`config.mk`:
```
export PLATFORM = ihp-sg13g2
export DESIGN_NAME = machdich_input_ctrl
export DESIGN_NICKNAME = d
export VERILOG_FILES = /design/src/rtl/machdich_input_ctrl.sv
export SDC_FILE = /design/constraint.sdc
export NUM_CORES = 1
export LEC_CHECK = 0
export ABC_AREA = 1
export BUFFER_PORTS_ARGS = -buffer_cell sg13g2_buf_2
export CAP_MARGIN = 20
export CORE_MARGIN = 30
export CORE_UTILIZATION = 55
export CTS_BUF_LIST = sg13g2_buf_16
export CTS_CLUSTER_SIZE = 6
export DETAILED_ROUTE_END_ITERATION = 6
export GPL_TIMING_DRIVEN = 0
export PLACE_DENSITY = 0.75
export SYNTH_ARGS = -nofsm -noshare
export SYNTH_HDL_FRONTEND = slang
export SYNTH_SLANG_ARGS = --single-unit
```
`constraint.sdc`:
```
create_clock -name clk -period 2.2 [get_ports clk]
set_input_delay 0.66 -clock clk [delete_from_list [all_inputs] [get_ports clk]]
set_output_delay 0.66 -clock clk [all_outputs]
set_load 0.02 [all_outputs]
```
`src/rtl/machdich_input_ctrl.sv`:
```
// -----------------------------------------------------------------------------
// machdich_input_ctrl
//   Front-end control stage for the machdich LED pattern engine.
//   Synchronises and debounces the RUN and MODE push-buttons, and drives the
//   engine's ss (run/hold) and mode inputs. It also produces the step_tick pacing
//   pulse and a mode_chg pulse.
//
//   Optional feature: define MACHDICH_AUTO_MODE_EN to enable auto mode cycling.
//   In that build the mode advances automatically after every AUTO_STEPS ticks.
// -----------------------------------------------------------------------------
module machdich_input_ctrl #(
   parameter int DEB_CYCLES = 500000,   // stable cycles before a level is accepted
   parameter int TICK_DIV   = 12500000, // clk cycles per step_tick while running
   parameter int AUTO_STEPS = 32        // ticks per mode in auto-cycle build
) (
   input  logic       clk,
   input  logic       reset_n,
   input  logic       btn_run,
   input  logic       btn_mode,
   output logic       ss,
   output logic [1:0] mode,
   output logic       step_tick,
   output logic       mode_chg
);

   localparam int DW = (DEB_CYCLES > 1) ? $clog2(DEB_CYCLES) : 1;
   localparam int PW = $clog2(TICK_DIV);
   localparam logic [DW-1:0] DEB_LAST  = DW'(DEB_CYCLES - 1);
   localparam logic [PW-1:0] TICK_LAST = PW'(TICK_DIV - 1);

   // Elaboration-time parameter sanity checks.
   if (TICK_DIV < 2 || DEB_CYCLES < 1 || AUTO_STEPS < 1) begin : g_bad_params
      $error("machdich_input_ctrl: TICK_DIV must be >= 2, DEB_CYCLES and AUTO_STEPS >= 1");
   end

   // Bit 0 = RUN button, bit 1 = MODE button.
   logic [1:0]    sync1;
   logic [1:0]    sync2;
   logic [1:0]    deb_q;
   logic [1:0]    deb_prev;
   logic [DW-1:0] deb_cnt [2];
   logic [1:0]    press;
   logic          run_ev;
   logic          mode_ev;
   logic          auto_ev;
   logic          adv;
   logic [PW-1:0] presc;

   // Two-flop synchroniser and per-button debounce counter.
   // NOTE: sequential state uses non-blocking assignments so every flop samples
   // the pre-edge values, independent of statement order.
   always_ff @(posedge clk or negedge reset_n) begin
      if (!reset_n) begin
         sync1    <= '0;
         sync2    <= '0;
         deb_q    <= '0;
         deb_prev <= '0;
         // NOTE: deb_cnt is a two-entry register array, not a RAM, so it is
         // cheap and safe to clear it on reset like any other flop.
         for (int i = 0; i < 2; i++) deb_cnt[i] <= '0;
      end else begin
         sync1    <= {btn_mode, btn_run};
         sync2    <= sync1;
         deb_prev <= deb_q;
         for (int i = 0; i < 2; i++) begin
            if (sync2[i] == deb_q[i]) begin
               deb_cnt[i] <= '0;
            end else if (deb_cnt[i] == DEB_LAST) begin
               deb_q[i]   <= sync2[i];
               deb_cnt[i] <= '0;
            end else begin
               deb_cnt[i] <= deb_cnt[i] + DW'(1);
            end
         end
      end
   end

   // Press events are the rising edge of the debounced level; release is ignored.
   assign press   = deb_q & ~deb_prev;
   assign run_ev  = press[0];
   assign mode_ev = press[1];

`ifdef MACHDICH_AUTO_MODE_EN
   localparam int AW = (AUTO_STEPS > 1) ? $clog2(AUTO_STEPS) : 1;
   localparam logic [AW-1:0] AUTO_LAST = AW'(AUTO_STEPS - 1);

   logic [AW-1:0] auto_cnt;

   // The last tick of a group advances the mode in the following cycle.
   assign auto_ev = step_tick && (auto_cnt == AUTO_LAST);

   // Counts issued ticks; it only moves on a tick, so hold freezes it.
   always_ff @(posedge clk or negedge reset_n) begin
      if (!reset_n) begin
         auto_cnt <= '0;
      end else if (mode_ev || auto_ev) begin
         auto_cnt <= '0;
      end else if (step_tick) begin
         auto_cnt <= auto_cnt + AW'(1);
      end
   end
`else
   assign auto_ev = 1'b0;
`endif

   // Manual and auto advance in the same cycle still step the mode only once.
   assign adv = mode_ev | auto_ev;

   // Run/hold, mode select and step prescaler; every output is a flop.
   always_ff @(posedge clk or negedge reset_n) begin
      if (!reset_n) begin
         ss        <= 1'b1;
         mode      <= 2'b00;
         mode_chg  <= 1'b0;
         step_tick <= 1'b0;
         presc     <= '0;
      end else begin
         if (run_ev) ss <= ~ss;
         if (adv) mode <= mode + 2'd1;
         mode_chg <= adv;
         // A hold or a mode change restarts a full tick period.
         if (ss || adv) begin
            presc     <= '0;
            step_tick <= 1'b0;
         end else if (presc == TICK_LAST) begin
            presc     <= '0;
            // No tick in the cycle that enters hold.
            step_tick <= ~run_ev;
         end else begin
            presc     <= presc + PW'(1);
            step_tick <= 1'b0;
         end
      end
   end

endmodule

```
==> run summary, run 1 <==
Status -> finished, violations left
Failing checks -> fanout limit
Final hold slack -> 0.1923 ns
Max Clk Rate -> 0.5420 GHz
Sw power -> 472.9 uW
Die ar. -> 0.02722 mm2
Crit path DAT -> 1.94 ns
Max_slew headroom -> 0.9069
Via/cell ratio -> 6.050
Switching Fraction -> 0.1367
Total grt overflow -> 0
CP peak stage delay -> 0.20 ns
Worst R2R Path Depth -> 11
Vias in the first global route -> 2,543
Routed wl Metal3 -> 3676 um
Synth Flop Type -> dfrbpq_1
Tcrit/Tclk final -> 0.8387
Area growth syn-to-layout -> 16.28%
Area contributors post-synth -> dfrbpq_1 (61%), nor2_1 (8.3%), nor3_1 (8.1%)
Synth area leader -> dfrbpq_1
TritonCTS Buffers -> 17
Pre-CTS WS -> 0.3739 ns
Most instantiated cells after synthesis -> dfrbpq_1 (75), nor2_1 (69), inv_1 (54), nor3_1 (54), nand2_1 (25)
Compound-Gate Fraction of Synth Area -> 0.005986
CTS Buffer Depth -> 2
Register share of total power -> 0.538
R2R Setup Slk -> 0.35 ns
Port Buf Inserts -> 8
Max-Cap Viols -> 0
Critical path buffers and inverters -> 0
Router iterations before antenna repair -> 4
Initial drt markers -> 93
Post-synthesis cell count -> 357
Number of synthesized register bits -> 75
XOR/XNOR Fraction of Synth Area -> 0.01437
Clock slew at reported path FFs -> 0.02 ns
Final setup fails -> 0
Simple-gate share of the synthesized area -> 0.3155
Post-CTS setup buffer count -> 0
Synth Area per Inst -> 16.98 um2
Core area -> 0.01068 mm2
Slew @ Worst Pin -> 0.2335 ns
H-tree depth -> 4
FF-to-FF End -> presc[23]$_DFF_PN0_
Initial antenna violation count -> 0
Largest net degree at the start of global routing -> 17
Final worst path period need -> 1.845 ns
Clock share of power -> 0.451
First-pass GRT wire length -> 14,570 um
Final Hold Fails -> 0
RSZ-0062 raised after global routing -> false
Mapped Area -> 0.006062 mm2
HPWL after DPL -> 6207 um
Proportion of layout cells with a drive suffix above 1 -> 0.1340
Pwr Density -> 490.6 mW/mm2
DRC violations left -> 0
Via count -> 2,438
Setup Crit Path Kind -> register to register
Final setup TNS -> 0 ns
Worst-Skew Late Latency -> 0.21 ns
Register area share after synthesis -> 0.6061
Top-area cell type share of the netlist area -> 0.6061
CP required -> 2.29 ns
Top-count cell post-synth -> dfrbpq_1
Int Pwr -> 2.985 mW
Max-fanout violation count -> 1
Die height -> 165.0 um
Diodes inserted -> 0
# Taps -> 0
Post-DRT Antenna Nets -> 0
Hold Path Depth -> 0
Cell family with most CP delay -> simple AND/OR/NAND/NOR gates
Wire length on Metal4 -> 178 um
Number of buffers inserted by hold repair at cts -> 0
Initial Utilization -> 0.5676
RD Place Congestion -> 0.4838
WL/cell -> 21.27 um
Slowest stage cell on the critical path -> dfrbpq_1
Leak -> 272.0 nW
Worst setup margin -> 0.3548 ns
IO Count -> 9
Reg2reg start -> presc[0]$_DFF_PN0_
Synth cell types -> 22
Routed wire length -> 8572 um
Min-delay src -> sync1[0]$_DFF_PN0_
Hold Crit Class -> register to register
Final Net Count -> 404
FILL cells -> 499
CP Cell Sequence -> nand2_2, nor3_2, nand3_1, nor3_2, nand3_1, nor3_2, nand3_1, nor3_2, nand3_1, nand2_1, nor2b_2
Post-synthesis mux area share -> 0.005986
# clock sinks -> 75
CP Capture Type -> register
Logic pwr share -> 0.011
Metal2 wire length -> 4717 um
CTS root buf -> buf_16
Die span in x -> 165.0 um
TritonCTS clock tree -> done
Post-CTS Resized -> 0
Slew Limit Fails -> 0
Critical Path Fanout Max -> 5
GRT Util Overall -> 0.04722
Clock Skews -> 0.005441 ns
Largest family of logic cells by synthesized area -> simple AND/OR/NAND/NOR gates
Syn. warnings -> 1
Hold Path End -> sync2[0]$_DFF_PN0_
Worst setup SP type -> register
Mapped Nets -> 361
Worst-case vdd ir drop -> 3.556 mV
Final Power -> 3.458 mW
Row count -> 27
cell type report:
| cell class | count | area [um2] | share of cell area |
|---|---|---|---|
| Timing Repair Buffer | 24 | 188.7 | 0.02677 |
| Sequential cell | 75 | 3674 | 0.5212 |
| Inverter | 54 | 293.9 | 0.04170 |
| Multi-Input combinational cell | 225 | 2072 | 0.2940 |
| Clock inverter | 5 | 27.22 | 0.003861 |
| Clock buffer | 17 | 771.1 | 0.1094 |
| Buffer | 3 | 21.77 | 0.003089 |
through the flow:
stage | area, um2 | util | cells
floorplan | 6062 | - | 357
global placement | 6134 | 0.5744 | 365
detailed placement | 6251 | 0.5853 | 381
CTS | 7049 | 0.6600 | 403
global route | 7049 | 0.6600 | 403
finish | 7049 | 0.6600 | 403
worst reg2reg max path: stages, from the launching register on:
cell	delay, ns
dfrbpq_1	0.20
nand2_2	0.08
nor3_2	0.16
nand3_1	0.20
nor3_2	0.16
nand3_1	0.18
nor3_2	0.16
nand3_1	0.16
nor3_2	0.17
nand3_1	0.10
nand2_1	0.05
nor2b_2	0.09
per-layer routing:
metal   vias to the layer above  track usage  part of all wire
Metal2                     1092       0.1224              0.55
Metal3                       36      0.07189              0.43
Metal1                     1310            -                 -
Metal4                        0    0.0003377             0.021
Metal5                        -            0                 0
cell families after synthesis:
group / Yosys count
compound gates: 4
xor+xnor: 6
buf+inv: 57
flops: 75
mux: 2
simple gates: 213
layout by cell type, fill, tap and decap left out:
| master | instances |
|---|---|
| nand2_2 | 7 |
| nor2_2 | 3 |
| dfrbpq_1 | 75 |
| and4_1 | 1 |
| nand4_1 | 4 |
| nor3_1 | 54 |
| mux2_1 | 2 |
| nor2b_1 | 4 |
| nor2_1 | 69 |
| nand2_1 | 25 |
| o21ai_1 | 1 |
| and3_1 | 1 |
| buf_2 | 8 |
| nor3_2 | 9 |
| buf_1 | 19 |
| nor4_1 | 8 |
| a21oi_1 | 3 |
| inv_1 | 59 |
| nand2b_1 | 1 |
| xnor2_1 | 3 |
| buf_16 | 17 |
| nor2b_2 | 10 |
| nand3_1 | 17 |
| xor2_1 | 3 |
how the worst max path moves through the flow:
stage,endpoint,depth (start not counted),from,slack (ns)
after floorplan,presc[23]$_DFF_PN0_,11,presc[0]$_DFF_PN0_,0.68
after global placement,presc[2]$_DFF_PN0_,1,reset_n,0.38
after detailed placement,presc[23]$_DFF_PN0_,11,presc[0]$_DFF_PN0_,0.37
after CTS,presc[23]$_DFF_PN0_,11,presc[0]$_DFF_PN0_,0.35
after global routing,deb_cnt[16]$_DFF_PN0_,14,deb_cnt[0]$_DFF_PN0_,0.15
final,presc[23]$_DFF_PN0_,11,presc[0]$_DFF_PN0_,0.35
flip-flops by register name, summed over array words and instances, names as in the netlist:
name       cells
deb_cnt       38
deb_prev       2
deb_q          2
mode           2
mode_chg       1
presc         24
ss             1
step_tick      1
sync1          2
sync2          2
power by group through the flow:
| stage | combinational (mW) | sequential (mW) | clock [mW] |
|---|---|---|---|
| after CTS | 0.0395 | 1.86 | 1.57 |
| after global placement | 0.0315 | 1.88 | 0 |
| after detailed placement | 0.0390 | 1.87 | 0 |
| after floorplan | 0.0105 | 1.87 | 0 |
| final | 0.0385 | 1.86 | 1.56 |
| after global routing | 0.0434 | 1.86 | 1.62 |
(Power assumes the default switching activity.)
==> run 2: changes to the inputs <==
- CORE_UTILIZATION: 55 -> 54
- PLACE_DENSITY: 0.75 -> 0.77
- clock period: 2.2 -> 1.6 ns (I/O delays scaled with it)
==> run 2 against run 1 <==
The run ends with fanout limit, setup timing unresolved. Die area grew 1.2%. Largest cell class unchanged. Worst hold slack gained 0.0052 ns. Cell count increased by 31%. Clock power rose by 38%. Critical path depth increased by 3. Via count increased by 27%. Register-to-register slack got worse by 0.40 ns. Flip-flop and latch count did not move. Core utilization grew 9.9 points. Cell area rose by 16%. Highest routed layer is now Metal5. Clock skew increased by 0.0024 ns. Maximum frequency grew 12%.
==> run summary, run 2 (synthesis results as in run 1) <==
Status -> finished, violations left
Failing checks -> fanout limit, setup timing
Logic pwr share -> 0.013 (+0.002)
Pwr Density -> 583.5 mW/mm2 (+19%)
Worst R2R Path Depth -> 14 (+3)
Slowest stage cell on the critical path -> dfrbpq_2
Total grt overflow -> 0 (unchanged)
Commonest non-fill, non-tap cell in the layout -> buf_1
Slew @ Worst Pin -> 0.2966 ns (+0.06315 ns)
Leak -> 226.9 nW (-17%)
# Taps -> 0 (unchanged)
Router iterations before antenna repair -> 4 (unchanged)
Max-Cap Viols -> 0 (unchanged)
Final Non-Filler Cells -> 528 (+31%)
Core area -> 0.01078 mm2 (+0.92%)
Worst setup SP type -> register
Flip-flop count of the largest register after layout -> 38 (unchanged)
Critical Path Fanout Max -> 5 (unchanged)
TritonCTS Buffers -> 17 (unchanged)
Initial Utilization -> 0.5625 (-0.005160)
H-tree depth -> 4 (unchanged)
WL/cell -> 22.94 um (+7.9%)
Clock share of power -> 0.450 (about the same)
R2R Setup Slk -> -0.05 ns (-0.40 ns)
Int Pwr -> 4.112 mW (+38%)
Max-fanout violation count -> 1 (unchanged)
FILL cells -> 410 (-18%)
Sw power -> 661.8 uW (+40%)
Tcrit/Tclk final -> 1.029 (+0.1898)
RD Place Congestion -> 0.4682 (-3.2%)
Largest net degree at the start of global routing -> 17 (unchanged)
Clock Skews -> 0.007792 ns (+0.002350 ns)
Regs by FF count -> deb_cnt x38, presc x24
GRT Util Overall -> 0.06067 (+0.01345)
Worst setup margin -> -0.04567 ns (-0.4005 ns)
Worst-case vdd ir drop -> 10.21 mV (+190%)
Top reg by flops -> deb_cnt
Via count -> 3,104 (+27%)
Initial antenna violation count -> 0 (unchanged)
DRC violations left -> 0 (unchanged)
Switching Fraction -> 0.1386 (+0.001884)
Hold Path End -> sync2[1]$_DFF_PN0_
Final Power -> 4.774 mW (+38%)
Placed cells -> 382 (+0.26%)
Die span in x -> 166.0 um (+0.58%)
Die ar. -> 0.02754 mm2 (+1.2%)
# clock sinks -> 75 (unchanged)
Metal4 usage -> 0.007954 (+0.007616)
Commonest cells after routing, fill and taps aside -> buf_1 (137), dfrbpq_1 (68), nor2_1 (57)
Global routing's busiest layer -> Metal2
Reg2reg start -> deb_cnt[1]$_DFF_PN0_
CP Cell Sequence -> nand3_1, nor2b_2, nand2_2, nor2b_2, nand3_1, nor2_2, nand2_2, nor2b_2, nand3_1, nor3_2, nand2_2, inv_2, nor2_2, nor3_2
CP required -> 1.68 ns (-0.61 ns)
Diodes inserted -> 0 (unchanged)
FF-to-FF End -> deb_cnt[16]$_DFF_PN0_
CP peak stage delay -> 0.19 ns (about the same)
Hold Crit Class -> register to register
Worst-Skew Late Latency -> 0.21 ns (about the same)
Via/cell ratio -> 5.879 (-2.8%)
Post-DRT Antenna Nets -> 0 (unchanged)
Initial drt markers -> 226 (+140%)
Row count -> 27 (unchanged)
Final worst path period need -> 1.646 ns (-0.1995 ns)
RSZ-0062 raised after global routing -> true
Hold Path Depth -> 0 (unchanged)
Final Net Count -> 529 (+31%)
Min-delay src -> sync1[1]$_DFF_PN0_
Metal2 Use GR -> 0.1647 (+0.04223)
Slew Limit Fails -> 0 (unchanged)
Port Buf Inserts -> 8 (unchanged)
CTS Buffer Depth -> 2 (unchanged)
Clock slew at reported path FFs -> 0.02 ns (about the same)
HPWL after DPL -> 6223 um (+0.24%)
Final setup fails -> 7 (+7)
Crit path DAT -> 1.73 ns (-0.21 ns)
Area growth syn-to-layout -> 34.96%
Proportion of layout cells with a drive suffix above 1 -> 0.2027 (+0.06866)
Setup Crit Path Kind -> register to register
Die height -> 166.0 um (+0.58%)
CP Capture Type -> register
Metal3 Use GR -> 0.07999 (+0.008099)
Vias in the first global route -> 3,164 (+24%)
Register share of total power -> 0.537 (about the same)
Max_slew headroom -> 0.8817 (-0.02518)
IO Count -> 9 (unchanged)
Routed wire length -> 12,110 um (+41%)
Final Hold Fails -> 0 (unchanged)
Max Clk Rate -> 0.6077 GHz (+12%)
TritonCTS clock tree -> done
First-pass GRT wire length -> 19,480 um (+34%)
CTS root buf -> buf_16
## run 2: changes by cell type in the layout (fill, tap and decap cells not counted), sizes merged
cell	change
buf	+125
## run 2: through the flow
| step | setup TNS, ns | worst slack (ns) | util | hold WS (ns) | instance area (um2) |
|---|---|---|---|---|---|
| floorplan | 0 | 0.08260 | - | 0.1836 | 6062 |
| global placement | -1.894 | -0.1597 | 0.5692 | 0.1851 | 6134 |
| global route | -2.234 | -0.1866 | 0.7591 | 0.2048 | 8181 |
| finish | -0.1955 | -0.04567 | 0.7591 | 0.1975 | 8181 |
| CTS | -0.1785 | -0.04282 | 0.7507 | 0.1984 | 8090 |
| detailed placement | -2.004 | -0.2495 | 0.5806 | 0.1876 | 6258 |
## run 2: layer usage
metal,routed length [um],vias up,part of all wire
Metal5,38,-,0.0031
Metal1,-,1554,-
Metal2,6633,1390,0.55
Metal3,4340,158,0.36
Metal4,1101,2,0.091
## run 2: cell type report
cell class	count	area, um2	area share
clock inverter	5	27.22	0.003327
buffer	3	21.77	0.002661
timing repair buffer	149	1123	0.1373
multi-input combinational	225	2244	0.2743
inverter	54	306.6	0.03748
clock buffer	17	771.1	0.09426
sequential	75	3687	0.4507
## run 2: critical path, delay by kind of cell (launching register included)
kind	cells	cell delay [ns]
DFF	1	0.19
and+or+nand+nor	13	1.24
buffers and inverters	1	0.07
## run 2: what timing repair did
item / 4_1_cts / 5_1_grt
setup endpoints to repair: 17 / 40
hold buffers: 0 / 0
resized for setup: 15 / 39
pin swaps: 21 / 30
hold endpoints to repair: 0 / 0
cloned: 0 / 0
setup buffers: 136 / 30
## run 2: how the worst max path moves through the flow
stage / slack [ns] / from / endpoint
CTS: -0.04 / presc[1]$_DFF_PN0_ / presc[23]$_DFF_PN0_
global placement: -0.16 / presc[0]$_DFF_PN0_ / presc[23]$_DFF_PN0_
floorplan: 0.08 / presc[0]$_DFF_PN0_ / presc[23]$_DFF_PN0_
finish: -0.05 / deb_cnt[1]$_DFF_PN0_ / deb_cnt[16]$_DFF_PN0_
detailed placement: -0.25 / presc[0]$_DFF_PN0_ / presc[23]$_DFF_PN0_
global route: -0.19 / presc[0]$_DFF_PN0_ / presc[23]$_DFF_PN0_
## run 2: power groups by stage
stage	sequential, mW	combinational (mW)	clock, mW
after global routing	2.56	0.0708	2.24
after global placement	2.58	0.0427	0
after floorplan	2.58	0.0144	0
final	2.56	0.0641	2.15
after detailed placement	2.58	0.0534	0
after CTS	2.56	0.0592	2.17
==> run 3: changes to the inputs <==
- PLACE_DENSITY: 0.77 -> 0.86
==> run 3 against run 2 <==
Register-to-register slack got worse by 0.08 ns. Clock power about the same. Sequential power about the same. Largest cell class unchanged. The flow still finishes with violations (fanout limit, setup timing). First-iteration DRC count up 14%. Largest power group unchanged. Cell count decreased by 7.6%. Critical path depth up 1. Core utilization fell by 3.2 points. Sequential share of layout area up 2.0 points. Maximum frequency fell by 4.4%. Die area stayed put. Highest routed layer is now Metal4. Cell area fell by 4.3%.
==> run summary, run 3 (synthesis results as in run 1) <==
First-pass GRT wire length -> 17,760 um (-8.8%)
HPWL after DPL -> 6375 um (+2.5%)
Worst setup margin -> -0.1215 ns (-0.07585 ns)
Initial drt markers -> 257 (+14%)
FF-to-FF End -> deb_cnt[36]$_DFF_PN0_
Pre-CTS WS -> -0.2437 ns (+0.005727 ns)
Setup Crit Path Kind -> register to register
Final worst path period need -> 1.722 ns (+0.07585 ns)
TritonCTS clock tree -> done
Max_slew headroom -> 0.8979 (+0.01616)
Final setup fails -> 9 (+2)
Initial Utilization -> 0.5625 (unchanged)
Initial antenna violation count -> 0 (unchanged)
Number of buffers inserted by hold repair at cts -> 0 (unchanged)
WL/cell -> 23.37 um (+1.9%)
Max-Cap Viols -> 0 (unchanged)
Commonest non-fill, non-tap cell in the layout -> buf_1
CP peak stage delay -> 0.18 ns (about the same)
Diodes inserted -> 0 (unchanged)
# clock sinks -> 75 (unchanged)
Min-delay src -> sync1[1]$_DFF_PN0_
Core area -> 0.01078 mm2 (unchanged)
R2R Setup Slk -> -0.12 ns (-0.08 ns)
Hold Path End -> sync2[1]$_DFF_PN0_
Hold Crit Class -> register to register
Vias in the first global route -> 2,890 (-8.7%)
Crit path DAT -> 1.81 ns (+0.08 ns)
CTS root buf -> buf_16
Final Net Count -> 489 (-7.6%)
Total grt overflow -> 0 (unchanged)
Row count -> 27 (unchanged)
Status -> finished, violations left
Area growth syn-to-layout -> 29.18%
Routed wire length -> 11,400 um (-5.9%)
Worst R2R Path Depth -> 15 (+1)
CTS Buffer Depth -> 2 (unchanged)
Register share of total power -> 0.536 (about the same)
DRC violations left -> 0 (unchanged)
CP Cell Sequence -> nand3_1, nor2b_2, buf_2, nand2_2, nor2b_2, nand3_1, nor2b_2, nand2_2, nor2b_2, nand3_1, nor3_2, buf_2, nand3_1, nor2b_1, nor3_2
Cell family with most CP delay -> simple AND/OR/NAND/NOR gates
Switching Fraction -> 0.1387 (about the same)
RSZ-0062 raised after global routing -> true
Setup crit start -> deb_cnt[20]$_DFF_PN0_
TritonCTS Buffers -> 17 (unchanged)
Worst-Skew Late Latency -> 0.21 ns (about the same)
RD Place Congestion -> 0.4617 (-1.4%)
Reg2reg start -> deb_cnt[20]$_DFF_PN0_
Finished Core Util -> 0.7266 (-0.03249)
Post-DRT Antenna Nets -> 0 (unchanged)
Die height -> 166.0 um (unchanged)
Port Buf Inserts -> 8 (unchanged)
Via count -> 2,945 (-5.1%)
Slowest stage cell on the critical path -> dfrbpq_2
Sw power -> 661.9 uW (about the same)
Worst-case vdd ir drop -> 6.454 mV (-37%)
Largest net degree at the start of global routing -> 17 (unchanged)
Top reg by flops -> deb_cnt
Flip-flop count of the largest register after layout -> 38 (unchanged)
# Taps -> 0 (unchanged)
Slew Limit Fails -> 0 (unchanged)
Via/cell ratio -> 6.035 (+2.7%)
Router iterations before antenna repair -> 4 (unchanged)
Final Hold Fails -> 0 (unchanged)
Critical Path Fanout Max -> 4 (-1)
Int Pwr -> 4.110 mW (about the same)
Placed Area -> 0.006243 mm2 (-0.23%)
Logic pwr share -> 0.013 (about the same)
Slew @ Worst Pin -> 0.2561 ns (-0.04053 ns)
Critical path buffers and inverters -> 2 (+1)
Hold Path Depth -> 0 (unchanged)
Clock share of power -> 0.451 (about the same)
Worst setup SP type -> register
Clock slew at reported path FFs -> 0.02 ns (about the same)
Failing checks -> fanout limit, setup timing
Pwr Density -> 609.4 mW/mm2 (+4.4%)
Leak -> 245.0 nW (+8.0%)
GRT Util Overall -> 0.05521 (-0.005455)
Max Clk Rate -> 0.5809 GHz (-4.4%)
Regs by FF count -> deb_cnt x38, presc x24
H-tree depth -> 4 (unchanged)
Die ar. -> 0.02754 mm2 (unchanged)
IO Count -> 9 (unchanged)
CP Capture Type -> register
Max-fanout violation count -> 1 (unchanged)
CP required -> 1.69 ns (about the same)
Die span in x -> 166.0 um (unchanged)
Proportion of layout cells with a drive suffix above 1 -> 0.2070 (+0.004316)
Tcrit/Tclk final -> 1.076 (+0.04741)
Finished Cell Area -> 0.007831 mm2 (-4.3%)
Commonest cells after routing, fill and taps aside -> buf_1 (97), dfrbpq_1 (68), nor2_1 (60)
Clock Skews -> 0.003356 ns (-0.004436 ns)
-- run 3: cell count changes in the layout (fill, tap and decap cells not counted), sizes merged --
cell and change:
buf -40
-- run 3: what timing repair did --
item | in CTS | in global routing
endpoints found under the setup margin | 16 | 33
pin swaps | 16 | 31
resized for setup | 7 | 39
setup buffers | 87 | 25
-- run 3: area by class of cell --
class / instances / area, um2
Buffer: 3 / 21.77
Clock inverter: 5 / 27.22
Inverter: 54 / 310.3
Clock buffer: 17 / 771.1
Sequential cell: 75 / 3687
Fill cell: 427 / 2947
Multi-Input combinational cell: 225 / 2195
Timing Repair Buffer: 109 / 818.3
-- run 3: how the worst max path moves through the flow --
stage,end,slack [ns],cells past startpoint
2_1_floorplan,presc[23]$_DFF_PN0_,0.08,11
3_3_place_gp,presc[23]$_DFF_PN0_,-0.15,11
3_5_place_dp,presc[23]$_DFF_PN0_,-0.24,11
4_1_cts,presc[21]$_DFF_PN0_,-0.02,11
5_1_grt,deb_cnt[36]$_DFF_PN0_,-0.24,15
6_report,deb_cnt[36]$_DFF_PN0_,-0.12,15
-- run 3: layer usage --
layer,part of all wire,global-route usage,wire [um]
Metal5,0,0,0
Metal4,0.078,0.003818,894
Metal3,0.36,0.07378,4096
Metal2,0.56,0.1527,6413
-- run 3: per-stage QoR --
step	instances	setup TNS, ns	hold slack, ns	total power [mW]
6_report	488	-0.5358	0.1923	4.772
2_1_floorplan	357	0	0.1836	2.592
3_5_place_dp	380	-1.990	0.1845	2.631
5_1_grt	488	-2.683	0.1931	4.874
3_3_place_gp	365	-1.366	0.1842	2.622
4_1_cts	489	-0.03755	0.1921	4.790
-- run 3: power groups by stage --
stage,Sequential [mW],Combinational [mW],Clock [mW]
3_3_place_gp,2.58,0.0425,0
6_report,2.56,0.0610,2.15
2_1_floorplan,2.58,0.0144,0
4_1_cts,2.56,0.0567,2.17
5_1_grt,2.56,0.0673,2.25
3_5_place_dp,2.58,0.0536,0
